`config.mk`:
```
export PLATFORM = asap7
export DESIGN_NAME = nr4sdm_decoder_flat
export DESIGN_NICKNAME = d
export VERILOG_FILES = /design/src/rtl/nr4sdm_pkg.sv /design/src/rtl/nr4sdm_if.sv /design/src/rtl/nr4sdm_digit_dec.sv /design/src/rtl/nr4sdm_decoder.sv /design/src/flat_wrapper.sv
export SDC_FILE = /design/constraint.sdc
export NUM_CORES = 1
export LEC_CHECK = 0
export BUFFER_PORTS_ARGS = -buffer_cell BUFx2_ASAP7_75t_R
export CORE_UTILIZATION = 40
export CORNER = WC
export DETAILED_ROUTE_END_ITERATION = 6
export GPL_TIMING_DRIVEN = 0
export PLACE_DENSITY = 0.59
export SETUP_SLACK_MARGIN = 5.0
export SLEW_MARGIN = 20
export SYNTH_ARGS = -nofsm -noshare
export SYNTH_HDL_FRONTEND = slang
export SYNTH_SLANG_ARGS = --single-unit
```
`constraint.sdc`:
```
# times in ps, capacitances in fF
create_clock -name clk -period 1200 [get_ports clk]
set_input_delay 180 -clock clk [delete_from_list [all_inputs] [get_ports clk]]
set_output_delay 180 -clock clk [all_outputs]
set_load 1 [all_outputs]
```
`src/rtl/nr4sdm_pkg.sv`:
```
// Shared defaults, FSM state encoding and decoded-digit type for the NR4SD-/MB decoder.
package nr4sdm_pkg;
  localparam int NUM_DIGITS_DEF = 15;
  localparam int WIDTH_DEF      = 2 * NUM_DIGITS_DEF + 2;

  typedef enum logic [1:0] {
    IDLE = 2'd0,
    RUN  = 2'd1,
    DONE = 2'd2
  } state_e;

  // val is a 3-bit two's-complement digit in -2..2
  typedef struct packed {
    logic [2:0] val;
    logic       illegal;
  } digit_t;
endpackage

```
`src/rtl/nr4sdm_if.sv`:
```
// Digit-set request / result response bus between producer-consumer and decoder.
interface nr4sdm_if #(
  parameter int NUM_DIGITS = 15,
  parameter int WIDTH      = 32
);
  logic                  in_valid;
  logic                  in_ready;
  logic [NUM_DIGITS-1:0] nm;
  logic [NUM_DIGITS-1:0] np;
  logic                  sign;
  logic                  one;
  logic                  two;
  logic                  out_valid;
  logic                  out_ready;
  logic [WIDTH-1:0]      a;
  logic                  err;

  modport master (
    output in_valid, nm, np, sign, one, two, out_ready,
    input  in_ready, out_valid, a, err
  );

  modport slave (
    input  in_valid, nm, np, sign, one, two, out_ready,
    output in_ready, out_valid, a, err
  );
endinterface

```
`src/rtl/nr4sdm_digit_dec.sv`:
```
// Combinational digit decoder: NR4SD- pair (nm,np) or Modified Booth (sign,one,two).
module nr4sdm_digit_dec
  import nr4sdm_pkg::*;
(
  input  logic   mb_mode,
  input  logic   nm,
  input  logic   np,
  input  logic   sign,
  input  logic   one,
  input  logic   two,
  output digit_t dig
);
  logic [2:0] mag;

  always_comb begin
    mag = 3'd0;
    dig = '0;
    if (mb_mode) begin
      // one&two is illegal and decodes as zero magnitude
      dig.illegal = one & two;
      if (one & ~two)      mag = 3'd1;
      else if (two & ~one) mag = 3'd2;
      dig.val = sign ? (3'd0 - mag) : mag;
    end else begin
      unique case ({nm, np})
        2'b01:   dig.val = 3'b001;
        2'b10:   dig.val = 3'b110;
        2'b11:   dig.val = 3'b111;
        default: dig.val = 3'b000;
      endcase
    end
  end
endmodule

```
`src/rtl/nr4sdm_decoder.sv`:
```
// Sequential NR4SD- to two's-complement decoder: Horner accumulation, one digit per cycle, MSB first.
module nr4sdm_decoder
  import nr4sdm_pkg::*;
#(
  parameter int NUM_DIGITS = NUM_DIGITS_DEF,
  parameter int WIDTH      = WIDTH_DEF
) (
  input logic     clk,
  input logic     rst,
  nr4sdm_if.slave bus
);
  localparam int CNT_W = (NUM_DIGITS > 1) ? $clog2(NUM_DIGITS) : 1;

  state_e                state_q, state_d;
  logic [NUM_DIGITS-1:0] nm_q, nm_d;
  logic [NUM_DIGITS-1:0] np_q, np_d;
  logic [WIDTH-1:0]      acc_q, acc_d;
  logic [CNT_W-1:0]      cnt_q, cnt_d;
  logic                  err_pend_q, err_pend_d;
  logic [WIDTH-1:0]      a_q, a_d;
  logic                  err_q, err_d;
  logic                  out_valid_q, out_valid_d;

  digit_t           mb_dig, run_dig;
  logic [WIDTH-1:0] mb_ext, run_ext;

  nr4sdm_digit_dec u_mb_dec (
    .mb_mode (1'b1),
    .nm      (1'b0),
    .np      (1'b0),
    .sign    (bus.sign),
    .one     (bus.one),
    .two     (bus.two),
    .dig     (mb_dig)
  );

  nr4sdm_digit_dec u_run_dec (
    .mb_mode (1'b0),
    .nm      (nm_q[cnt_q]),
    .np      (np_q[cnt_q]),
    .sign    (1'b0),
    .one     (1'b0),
    .two     (1'b0),
    .dig     (run_dig)
  );

  assign mb_ext  = {{(WIDTH-3){mb_dig.val[2]}},  mb_dig.val};
  assign run_ext = {{(WIDTH-3){run_dig.val[2]}}, run_dig.val};

  always_comb begin
    state_d     = state_q;
    nm_d        = nm_q;
    np_d        = np_q;
    acc_d       = acc_q;
    cnt_d       = cnt_q;
    err_pend_d  = err_pend_q;
    a_d         = a_q;
    err_d       = err_q;
    out_valid_d = out_valid_q;
    unique case (state_q)
      IDLE: begin
        if (bus.in_valid) begin
          nm_d       = bus.nm;
          np_d       = bus.np;
          acc_d      = mb_ext;
          cnt_d      = CNT_W'(NUM_DIGITS - 1);
          err_pend_d = mb_dig.illegal;
          state_d    = RUN;
        end
      end
      RUN: begin
        acc_d = (acc_q << 2) + run_ext;
        if (cnt_q == '0) state_d = DONE;
        else             cnt_d   = cnt_q - 1'b1;
      end
      DONE: begin
        // first DONE cycle publishes the result into the output register
        if (!out_valid_q) begin
          a_d         = acc_q;
          err_d       = err_pend_q;
          out_valid_d = 1'b1;
        end else if (bus.out_ready) begin
          out_valid_d = 1'b0;
          state_d     = IDLE;
        end
      end
      default: state_d = IDLE;
    endcase
  end

  always_ff @(posedge clk) begin
    if (rst) begin
      state_q     <= IDLE;
      nm_q        <= '0;
      np_q        <= '0;
      acc_q       <= '0;
      cnt_q       <= '0;
      err_pend_q  <= 1'b0;
      a_q         <= '0;
      err_q       <= 1'b0;
      out_valid_q <= 1'b0;
    end else begin
      state_q     <= state_d;
      nm_q        <= nm_d;
      np_q        <= np_d;
      acc_q       <= acc_d;
      cnt_q       <= cnt_d;
      err_pend_q  <= err_pend_d;
      a_q         <= a_d;
      err_q       <= err_d;
      out_valid_q <= out_valid_d;
    end
  end

  assign bus.in_ready  = (state_q == IDLE);
  assign bus.out_valid = out_valid_q;
  assign bus.a         = a_q;
  assign bus.err       = err_q;
endmodule

```
`src/flat_wrapper.sv`:
```
// flat-port wrapper written by rule: the top's interface ports become plain ports
module nr4sdm_decoder_flat import nr4sdm_pkg::*;
#(
  parameter int NUM_DIGITS = NUM_DIGITS_DEF,
  parameter int WIDTH      = WIDTH_DEF
)
  (clk, rst, bus_in_valid, bus_nm, bus_np, bus_sign, bus_one, bus_two, bus_out_ready, bus_in_ready, bus_out_valid, bus_a, bus_err);
  nr4sdm_if #(.NUM_DIGITS(NUM_DIGITS), .WIDTH(WIDTH)) bus_i ();
  input logic clk;
  input logic rst;
  input wire logic [$bits(bus_i.in_valid)-1:0] bus_in_valid;
  input wire logic [$bits(bus_i.nm)-1:0] bus_nm;
  input wire logic [$bits(bus_i.np)-1:0] bus_np;
  input wire logic [$bits(bus_i.sign)-1:0] bus_sign;
  input wire logic [$bits(bus_i.one)-1:0] bus_one;
  input wire logic [$bits(bus_i.two)-1:0] bus_two;
  input wire logic [$bits(bus_i.out_ready)-1:0] bus_out_ready;
  output wire logic [$bits(bus_i.in_ready)-1:0] bus_in_ready;
  output wire logic [$bits(bus_i.out_valid)-1:0] bus_out_valid;
  output wire logic [$bits(bus_i.a)-1:0] bus_a;
  output wire logic [$bits(bus_i.err)-1:0] bus_err;
  assign bus_i.in_valid = bus_in_valid;
  assign bus_i.nm = bus_nm;
  assign bus_i.np = bus_np;
  assign bus_i.sign = bus_sign;
  assign bus_i.one = bus_one;
  assign bus_i.two = bus_two;
  assign bus_i.out_ready = bus_out_ready;
  assign bus_in_ready = bus_i.in_ready;
  assign bus_out_valid = bus_i.out_valid;
  assign bus_a = bus_i.a;
  assign bus_err = bus_i.err;
  nr4sdm_decoder #(.NUM_DIGITS(NUM_DIGITS), .WIDTH(WIDTH)) u_core (.clk(clk), .rst(rst), .bus(bus_i));
endmodule
```
Word-level counts from Yosys, hierarchy flattened
Index checks and enable logic that the tools add are counted.
Storage, ports and cells
  bits of input ports: 37
  word-level logic and storage cells: 57
  flip-flop bits (word level): 103
  output and inout bits: 35
Operators by class
  reduce and logical (&&, ||, !) cells: 8
  bitwise logic cells: 6
  equal/unequal tests: 10
  multiplexer cells: 20
  order comparisons: 1
  $add $sub $neg: 3
Operator list (number)
  $pmux 32 s2: 1
  $add 32x32->32: 1
  $mux 32: 1
  $mux 2: 5
  $pmux 3 s3: 1
  $bmux 1 s4: 2
  $mux 4: 2
  $pmux 4 s2: 1
  $eq 2x2->1 const B: 3
  $mux 3: 2
  $ne 2x2->1 const B: 3
  $pmux 2 s3: 1
  $reduce_and 2->1: 3
  $lt 4x5->1 const B: 1
  $eq 2x1->1 const B: 2
  $logic_not 4->1: 1
  $mux 1: 4
  $ne 2x1->1 const B: 2
  $reduce_and 4->1: 1
  $sub 4x1->4 const B: 1
  $and 1x1->1: 3
  $not 1->1: 3
  $reduce_and 3->1: 1
  $sub 1x3->3 const A: 1
  other kinds (2): 2

Longest topological paths before layout
Gate-level depths: netlist of run 1.
  depth in word-level cells: 8
  mapped depth: 12
  gate-level depth less buffers: 9

By module
A second synthesis of run 1 with hierarchy kept.
Second synthesis, totals
  cells, all modules: 796
  area, all modules: 98.182 sq um
Modules (own cells, without submodules)
  nr4sdm_decoder: sequential area each 30.035 sq um, cells an instance 774, area an instance 96.053 sq um, times used 1
  nr4sdm_digit_dec: sequential area each 0.000 sq um, cells an instance 11, area an instance 1.064 sq um, times used 2

Worst setup path after synthesis of run 1
No wires, ideal clock.
  path kind: reg2reg
  start: reg u_core.cnt_q[0]
  end: reg u_core.acc_q[6]
  library setup time: 29.8 ps
  clock period less this slack: 566.3 ps
  stages on the path, launching flop included: 12
  data arrival time: 536.5 ps
  path slack: 633.7 ps
  cells stage by stage: DFFHQNx1 BUFx6f OA211x2 OR3x1 AO22x2 BUFx6f BUFx3 BUFx4f NAND2x1 XNOR2x2 OA21x2 AOI211x1
Between the ends
  word-level cells in the longest chain between the ends: 6
Ends and longest elaborated chain
  start, declared: RTL line nr4sdm_decoder.sv:18  | logic [CNT_W-1:0] cnt_q, cnt_d;
  start signal, assigned: RTL line nr4sdm_decoder.sv:107  | cnt_q <= cnt_d;
  $bmux 1 s4 (on tied branches): RTL line nr4sdm_decoder.sv:40, nr4sdm_decoder.sv:39
  $mux 1 (on tied branches): RTL line nr4sdm_decoder.sv:40, nr4sdm_decoder.sv:39
  $eq 2x2->1 or $eq 2x1->1 (tied branches): RTL line nr4sdm_digit_dec.sv:25  | unique case ({nm, np})
  $pmux 3 s3 *: RTL line nr4sdm_digit_dec.sv:25
  $add 32x32->32 *: RTL line nr4sdm_decoder.sv:72  | acc_d = (acc_q << 2) + run_ext;
  $pmux 32 s2 *: RTL line nr4sdm_decoder.sv:60  | unique case (state_q)
  end signal, assigned: RTL line nr4sdm_decoder.sv:96  | acc_q <= '0;
  end signal, assigned: RTL line nr4sdm_decoder.sv:106  | acc_q <= acc_d;
  end, declared: RTL line nr4sdm_decoder.sv:17  | logic [WIDTH-1:0] acc_q, acc_d;
Every way passes the cells marked *; elsewhere a longest branch is shown, timed or not. The select of a mux whose other input is x is not followed.
A chain may end at the register's enable or synchronous reset.

Worst setup path after layout of run 1
Same ends and word-level chain as after synthesis.

==> results of run 1 <==
## cells in the final DEF (no fill, tap or decap), types with 4 or more instances in the layout
cell	instances
AND2x2	23
AND3x1	23
AND4x1	20
AND5x1	4
AO21x1	31
AO221x1	9
AOI211x1	20
AOI21x1	7
BUFx2	188
BUFx4	9
DFFHQNx1	103
INVx1	61
NAND2x1	74
NOR2x1	5
OA211x2	78
OA21x2	26
OAI21x1	4
OAI22x1	4
OR3x1	9
OR5x1	4
XNOR2x2	16
XOR2x2	15
## layout make-up
type / count / area (um^2)
Fill cell: 1103 / 112
Multi-Input combinational cell: 386 / 43.0
Tap cell: 106 / 3.09
Clock inverter: 2 / 0.233
Timing Repair Buffer: 70 / 5.10
Clock buffer: 14 / 2.41
Buffer: 124 / 9.33
Inverter: 61 / 2.67
Sequential cell: 103 / 30.0
## per-stage QoR
step / hold slack [ps] / instances / total power [mW] / area [um^2]
floorplan: 95.5 / 674 / 0.211 / 85.0
global placement: 101 / 850 / 0.228 / 93.2
detailed placement: 102 / 850 / 0.229 / 93.2
CTS: 103 / 866 / 0.288 / 95.8
global route: 107 / 866 / 0.297 / 95.8
finish: 102 / 866 / 0.287 / 95.8
## sequential cells by signal, indices dropped and copies added (netlist names)
name	count
u_core.err_pend_q	1
u_core.nm_q	15
u_core.np_q	15
u_core.state_q	2
u_core.bus.out_valid	1
u_core.bus.err	1
u_core.cnt_q	4
u_core.bus.a	32
u_core.acc_q	32
## kinds of logic after synthesis
logic type | share of synthesized area (%)
xor+xnor | 5.85
compound gates | 26.8
simple gates | 17.9
buf+inv | 14.1
flops | 35.3
## where the power goes
| part | internal, mW | switching, mW | total (mW) | leakage [nW] |
|---|---|---|---|---|
| clock | 0.0329 | 0.0280 | 0.0610 | 51.6 |
| combinational | 0.0638 | 0.0551 | 0.120 | 827 |
| sequential | 0.0978 | 0.00813 | 0.106 | 282 |
## critical path, stage by stage (launching register included)
cell and delay, ps:
DFFHQNx1 116, INVx1 80, AO21x1 51, AOI221x1 36, AO22x2 53, BUFx6f 35
BUFx3 45, BUFx4f 48, NAND2x1 31, XNOR2x2 57, OA21x2 37, AOI211x1 22
## layer usage
layer	share of wire, %	vias up
M2	39	3299
M7	0	-
M1	-	2423
M3	51	255
M4	6.9	51
M6	0	0
M5	2.7	0
## how the worst max path moves through the flow
stage	slack, ps	from	endpoint	cells after the start
final	563	u_core.cnt_q[0]	u_core.acc_q[6]	11
after global routing	540	u_core.cnt_q[0]	u_core.acc_q[6]	11
after CTS	559	u_core.cnt_q[0]	u_core.acc_q[6]	11
after detailed placement	570	u_core.cnt_q[0]	u_core.acc_q[6]	11
after global placement	574	u_core.cnt_q[0]	u_core.acc_q[30]	11
after floorplan	634	u_core.cnt_q[0]	u_core.acc_q[6]	11
==> results summary, run 1 <==
The run finished with clean final reports. In the synthesized netlist, the number of instances is 674. The routed via count divided by cell count came out at 6.96. The hold path endpoint is u_core.acc_q[3].

The data arrival time of the worst path came out at 711 ps. The classification of the worst-slack hold path is reg -> reg. The area of the core came out at 208 um^2. The total of cells resized after clock tree synthesis is 0. The buffer count from post-CTS setup fixing came out at 0. Setup slack closes at 563 ps. The yosys synthesis warning count is 1. The commonest cells after synthesis are BUFx2, DFFHQNx1, OA211x2. The tree built by TritonCTS fans out to 103 sinks.

The via count of the routed design is 6028. The leakage power summed over all cells is 1160 nW. The final global-route overflow total is 0. Wire segments on M4 add up to 122 um in the final route.

The number of DRC markers after the initial detailed-route iteration is 137. The global routing M3 resource utilization is 16.7%. The number of remaining DRC errors came out at 0.

The number of search-and-repair iterations in the first detailed-routing pass is 4. The total of hold buffers inserted after clock tree synthesis came out at 0. STA classifies the critical path startpoint as a flip-flop. The tightest slew margin relative to the limit is 61.3%. The number of rows in the core area is 53. The number of global-route vias before repair came to 5801. The count of input and output buffers came out at 70.

In this run the critical register-to-register path is captured at u_core.acc_q[6]. The starting density of the core is 40.9%. The number of clock buffers added by TritonCTS is 9.

The setup violation total in the final timing report came out at 0. In this run the power density over the cells is 2990 nW/um^2. The top fanout value on the critical path came out at 10. The floorplan die width came out at 16.6 um. The average instance area after synthesis is 0.126 um^2.

The overall die area came out at 275 um^2. Between clock sinks in the finished design, the worst skew comes to 8.07 ps. The M3 wirelength from detailed routing is 911 um. At the end of the flow, the number of nets in the layout was 792. In this run the number of H-tree levels came out at 3.

The cell with the most instances after synthesis is BUFx2. The final critical path takes up 53.1% of the cycle. The root buffer cell chosen for the clock tree is BUFx4. The number of max-cap violations is 0. From bottom edge to top edge, the die measures 16.6 um. TritonCTS built the clock tree.

The number of ports placed on the die boundary is 72. No sink is reached through more buffers than the 2 on the longest clock path. Setup repair after global routing left no endpoint under its margin. The worst slack at placement came out at 570 ps. The count of inserted antenna diode cells came out at 0. After clock tree synthesis, the clock-pin slew on the worst setup and hold paths is 45 ps. Detailed placement finished with a half-perimeter wire length of 1330 um.

The first global-routing pass estimated 2820 um of wire. In this run the critical register-to-register path is launched from u_core.cnt_q[0]. Counting every net in the synthesized netlist gives 711. The wire length per cell is 2.05 um. The worst-case reg-to-reg path depth came out at 11. The fraction of registers with async set/reset came out at 0%. The setup total negative slack came out at 0 ps. The worst setup path is captured at a flip-flop. The setup slack of the worst register-to-register path is 563 ps. The number of distinct standard cells referenced by the synthesized netlist is 31.

The M4 usage came out at 2.12%. The transition time at the pin with the least slew margin came out at 124 ps. From synthesis to final layout, the design area changed by 12.7%.

The M2 capacity usage during global routing is 16.8%. Global routing used 7.85% of the available tracks. The post-route netlist has 49.2% of its cells at a drive strength greater than 1.

The required time of the critical path is 1274 ps. The total routed wire length on the M2 layer is 689 um. The post-synthesis sequential area ratio came out at 35.3%. The layer flagged by global routing as most heavily used is M2. The highest attainable clock frequency is 1570 MHz. The dominant synthesized flop cell is DFFHQNx1.

The area fraction of the dominant cell type after synthesis is 35.3%. The number of slew-limit violations in the final report came out at 0. The number of register bits inferred by synthesis is 103. For this run, the share of the core covered by cells in the final layout is 46.1%. The clock reaches the later pin of the worst-skew pair after 100 ps.

After synthesis, the cell types taking the most area are DFFHQNx1, OA211x2, BUFx2, NAND2x1, AOI211x1. In this run the most critical hold path is launched from u_core.acc_q[3]. The number of hold violations in the final report came out at 0. The cell taking the most area after synthesis is DFFHQNx1. The total length of routed wires is 1770 um. The maximum number of pins on one net before global-route repair came out at 18. The minimum period implied by the final worst setup slack is 637 ps. The worst IR drop on VDD came out at 782 uV. The cell count of the worst hold path came out at 1.

The setup path with the least slack is of type reg -> reg. Summing every instance area after synthesis gives 85.0 um^2. The final antenna-violating net count is 0. The routability-driven placement congestion ratio came out at 0.552.
(Power assumes the default switching activity.)
==> run 2, diff against run 1 <==
- clock period: 1200 -> 620 ps (I/O delays scaled with it)
==> run 2 against run 1 <==
Net effect:
- clock skew decreased by 0.40 ps
- first-iteration DRC count increased by 11%
- combinational power increased by 94%
- wire length about the same
- highest routed layer unchanged
==> results summary, run 2 (synthesis results as in run 1) <==
The overall die area was 275 um^2 (unchanged). The buffer cell driving the clock tree root is BUFx4 (unchanged). The power density over the cells was 5780 nW/um^2 (was 2990 nW/um^2). The number of rows in the core area came to 53 (unchanged). The floorplan die width was 16.6 um (unchanged). The number of buffers created by CTS is 9 (unchanged). The sequential group share of total power is 37.0% (about the same).

The setup violation total in the final timing report is 0 (unchanged). The final antenna-violating net count came out at 0 (unchanged). The classification of the worst-slack hold path is in -> reg (was reg -> reg).

The data arrival time of the worst path came to 678 ps (was 711 ps). The highest attainable clock frequency came to 1660 MHz (was 1570 MHz). The routed via count divided by cell count came out at 6.94 (was 6.96). The setup total negative slack is 0 ps (unchanged).

The final clock period utilization by the worst path came out at 97.1% (was 53.1%). The category of the critical setup timing path was reg -> reg (unchanged). The clock-pin slew reported for the worst setup and hold paths after clock tree synthesis is 48 ps (was 45 ps). The required time of the critical path came to 696 ps (was 1274 ps). The number of remaining DRC errors is 0 (unchanged). The source-to-sink clock delay at the later pin of the worst-skew pair came out at 99 ps (was 100 ps). The kind of end point of the critical path is a flip-flop (unchanged).

The switching share of power came out at 31.8% (about the same). The final global-route overflow total is 0 (unchanged). The internal power contribution was 378 uW (was 195 uW). The clock network fraction of total power is 21.2% (about the same). The switching component of the power came out at 176 uW (was 91.3 uW).

The number of buffers and inverters on the critical path came out at 2 (was 4). The count of inserted antenna diode cells was 0 (unchanged). The die span in y is 16.6 um (unchanged). The setup skew after layout came out at 7.67 ps (was 8.07 ps). Unrepaired setup endpoints after global routing: no (unchanged). The routing layer with the top usage in global route is M3 (was M2). The most common cell after layout, fill and taps aside is BUFx2 (unchanged). The number of clock sinks seen by CTS is 103 (unchanged). The total length of routed wires came out at 1770 um (about the same). The area of the core is 208 um^2 (unchanged).

The half-perimeter wire length of the detailed placement result came out at 1330 um (unchanged). The routability-driven placement congestion ratio is 0.552 (unchanged). The wire length per cell is 2.04 um (was 2.05 um).

The TritonCTS clock tree is done (unchanged). The category of the worst setup path launch point is a flip-flop (unchanged). The number of hold violations in the final report is 0 (unchanged). The count of input and output buffers is 70 (unchanged). The critical path's top delay family is compound AO/OA/AOI/OAI gates (was buffers and inverters).

The number of search-and-repair iterations in the first detailed-routing pass was 4 (unchanged). The most frequent cell on the critical path is BUFx6f. The slowest cell on the critical path is DFFHQNx1 (unchanged). The level count of the clock H-tree is 3 (unchanged). The worst IR drop on VDD is 1510 uV (was 782 uV). The top fanout value on the critical path came to 10 (unchanged). Most used cells in the layout excluding fill and tap cells: BUFx2, DFFHQNx1, OA211x2, NAND2x1, INVx1 (unchanged). The global-route wire length before repair is 2820 um (about the same). The total routing resource utilization after global routing was 7.85% (unchanged). Status: finished clean (unchanged). The starting density of the core was 40.9% (unchanged). The maximum number of pins on one net before global-route repair is 18 (unchanged). The worst slack at placement came out at -10.1 ps (was 570 ps). The via count of the routed design is 6015 (was 6028). The leakage power summed over all cells was 1170 nW (was 1160 nW). The share of power burned in combinational logic is 41.9% (was 41.7%). The layout overhead on the synthesized area is 13.0% (was 12.7%). The proportion of layout cells with a drive suffix above 1 is 49.4% (was 49.2%). The number of buffers on the longest clock path came out at 2 (unchanged). The post-layout worst setup margin is 17.7 ps (was 563 ps). Chain of cells forming the critical path: BUFx6f > OA211x2 > OR3x1 > AO22x2 > BUFx6f > OR5x1 > AO221x1 > AND4x1 > XOR2x2 > OAI22x1 (was INVx1 > AO21x1 > AOI221x1 > AO22x2 > BUFx6f > BUFx3 > BUFx4f > NAND2x1 > XNOR2x2 > OA21x2 > AOI211x1). The overall power of the completed layout is 556 uW (was 287 uW).

The number of DRC markers after the initial detailed-route iteration was 152 (was 137). The minimum period implied by the final worst setup slack is 602 ps (was 637 ps). The number of nets at the end of the flow came out at 793 (was 792).

The M2 capacity usage during global routing is 16.7% (was 16.8%). The number of max-cap violations came to 0 (unchanged). The number of global-route vias before repair came out at 5800 (was 5801). The M4 usage is 2.12% (unchanged). The total of hold buffers inserted after clock tree synthesis is 0 (unchanged). The maximum single-stage delay on the critical path is 120 ps (was 116 ps). The number of ports placed on the die boundary came to 72 (unchanged). The global routing M3 resource utilization is 16.8% (was 16.7%). The number of slew-limit violations in the final report came out at 0 (unchanged). The transition time at the pin with the least slew margin is 105 ps (was 124 ps). The tightest slew margin relative to the limit is 67.2% (was 61.3%).
[run 2: path summary, 6_finish.rpt]
check	start	to	slack, ps	cells past startpoint
worst max-delay path	u_core.cnt_q[0]	u_core.acc_q[30]	18	10
worst min-delay path	rst	u_core.acc_q[18]	43	3
worst max register to register	u_core.cnt_q[0]	u_core.acc_q[30]	18	10
worst min register to register	u_core.acc_q[3]	u_core.acc_q[3]	102	1
[run 2: worst register-to-register path: cells and delay by family, from the launching register on]
family	cells	stage delay [ps]
AO/OA/AOI/OAI	4	167
XOR/XNOR	1	43
buffers and inverters	2	84
flip-flops	1	120
AND/OR/NAND/NOR	3	166
[run 2: per-layer routing]
metal | part of all wire, % | wire length, um
M2 | 39 | 690
M3 | 51 | 906
M4 | 7.2 | 127
M5 | 2.7 | 47
M6 | 0 | 0
M7 | 0 | 0
[run 2: area by class of cell]
type | instances | area (um^2)
plain buffers | 124 | 9.43
clock buffers | 14 | 2.41
clock inverters | 2 | 0.233
fillers | 1108 | 112
inverters | 61 | 2.68
multi-input cells | 386 | 43.0
flip-flops and latches | 103 | 30.0
well taps | 106 | 3.09
repair buffers | 71 | 5.18
[run 2: stage by stage]
step | utilization, % | hold slack [ps] | instance area (um^2) | cells
final | 46.2 | 43.5 | 96.0 | 867
after CTS | 46.2 | 39.7 | 96.0 | 867
after detailed placement | 44.8 | 102 | 93.2 | 850
after global routing | 46.2 | 40.1 | 96.0 | 867
after global placement | 44.8 | 101 | 93.2 | 850
after floorplan | - | 95.5 | 85.0 | 674
[run 2: timing repair]
action	CTS	global route
setup buffers	1	0
pin swaps	0	0
hold endpoints to repair	0	0
setup endpoints to repair	11	6
resized for setup	2	3
[run 2: power by group through the flow]
stage	Combinational (mW)	Clock [mW]	Sequential, mW
6_report	0.233	0.118	0.205
5_1_grt	0.244	0.125	0.207
4_1_cts	0.232	0.120	0.206
3_5_place_dp	0.231	0	0.212
3_3_place_gp	0.229	0	0.212
2_1_floorplan	0.198	0	0.210
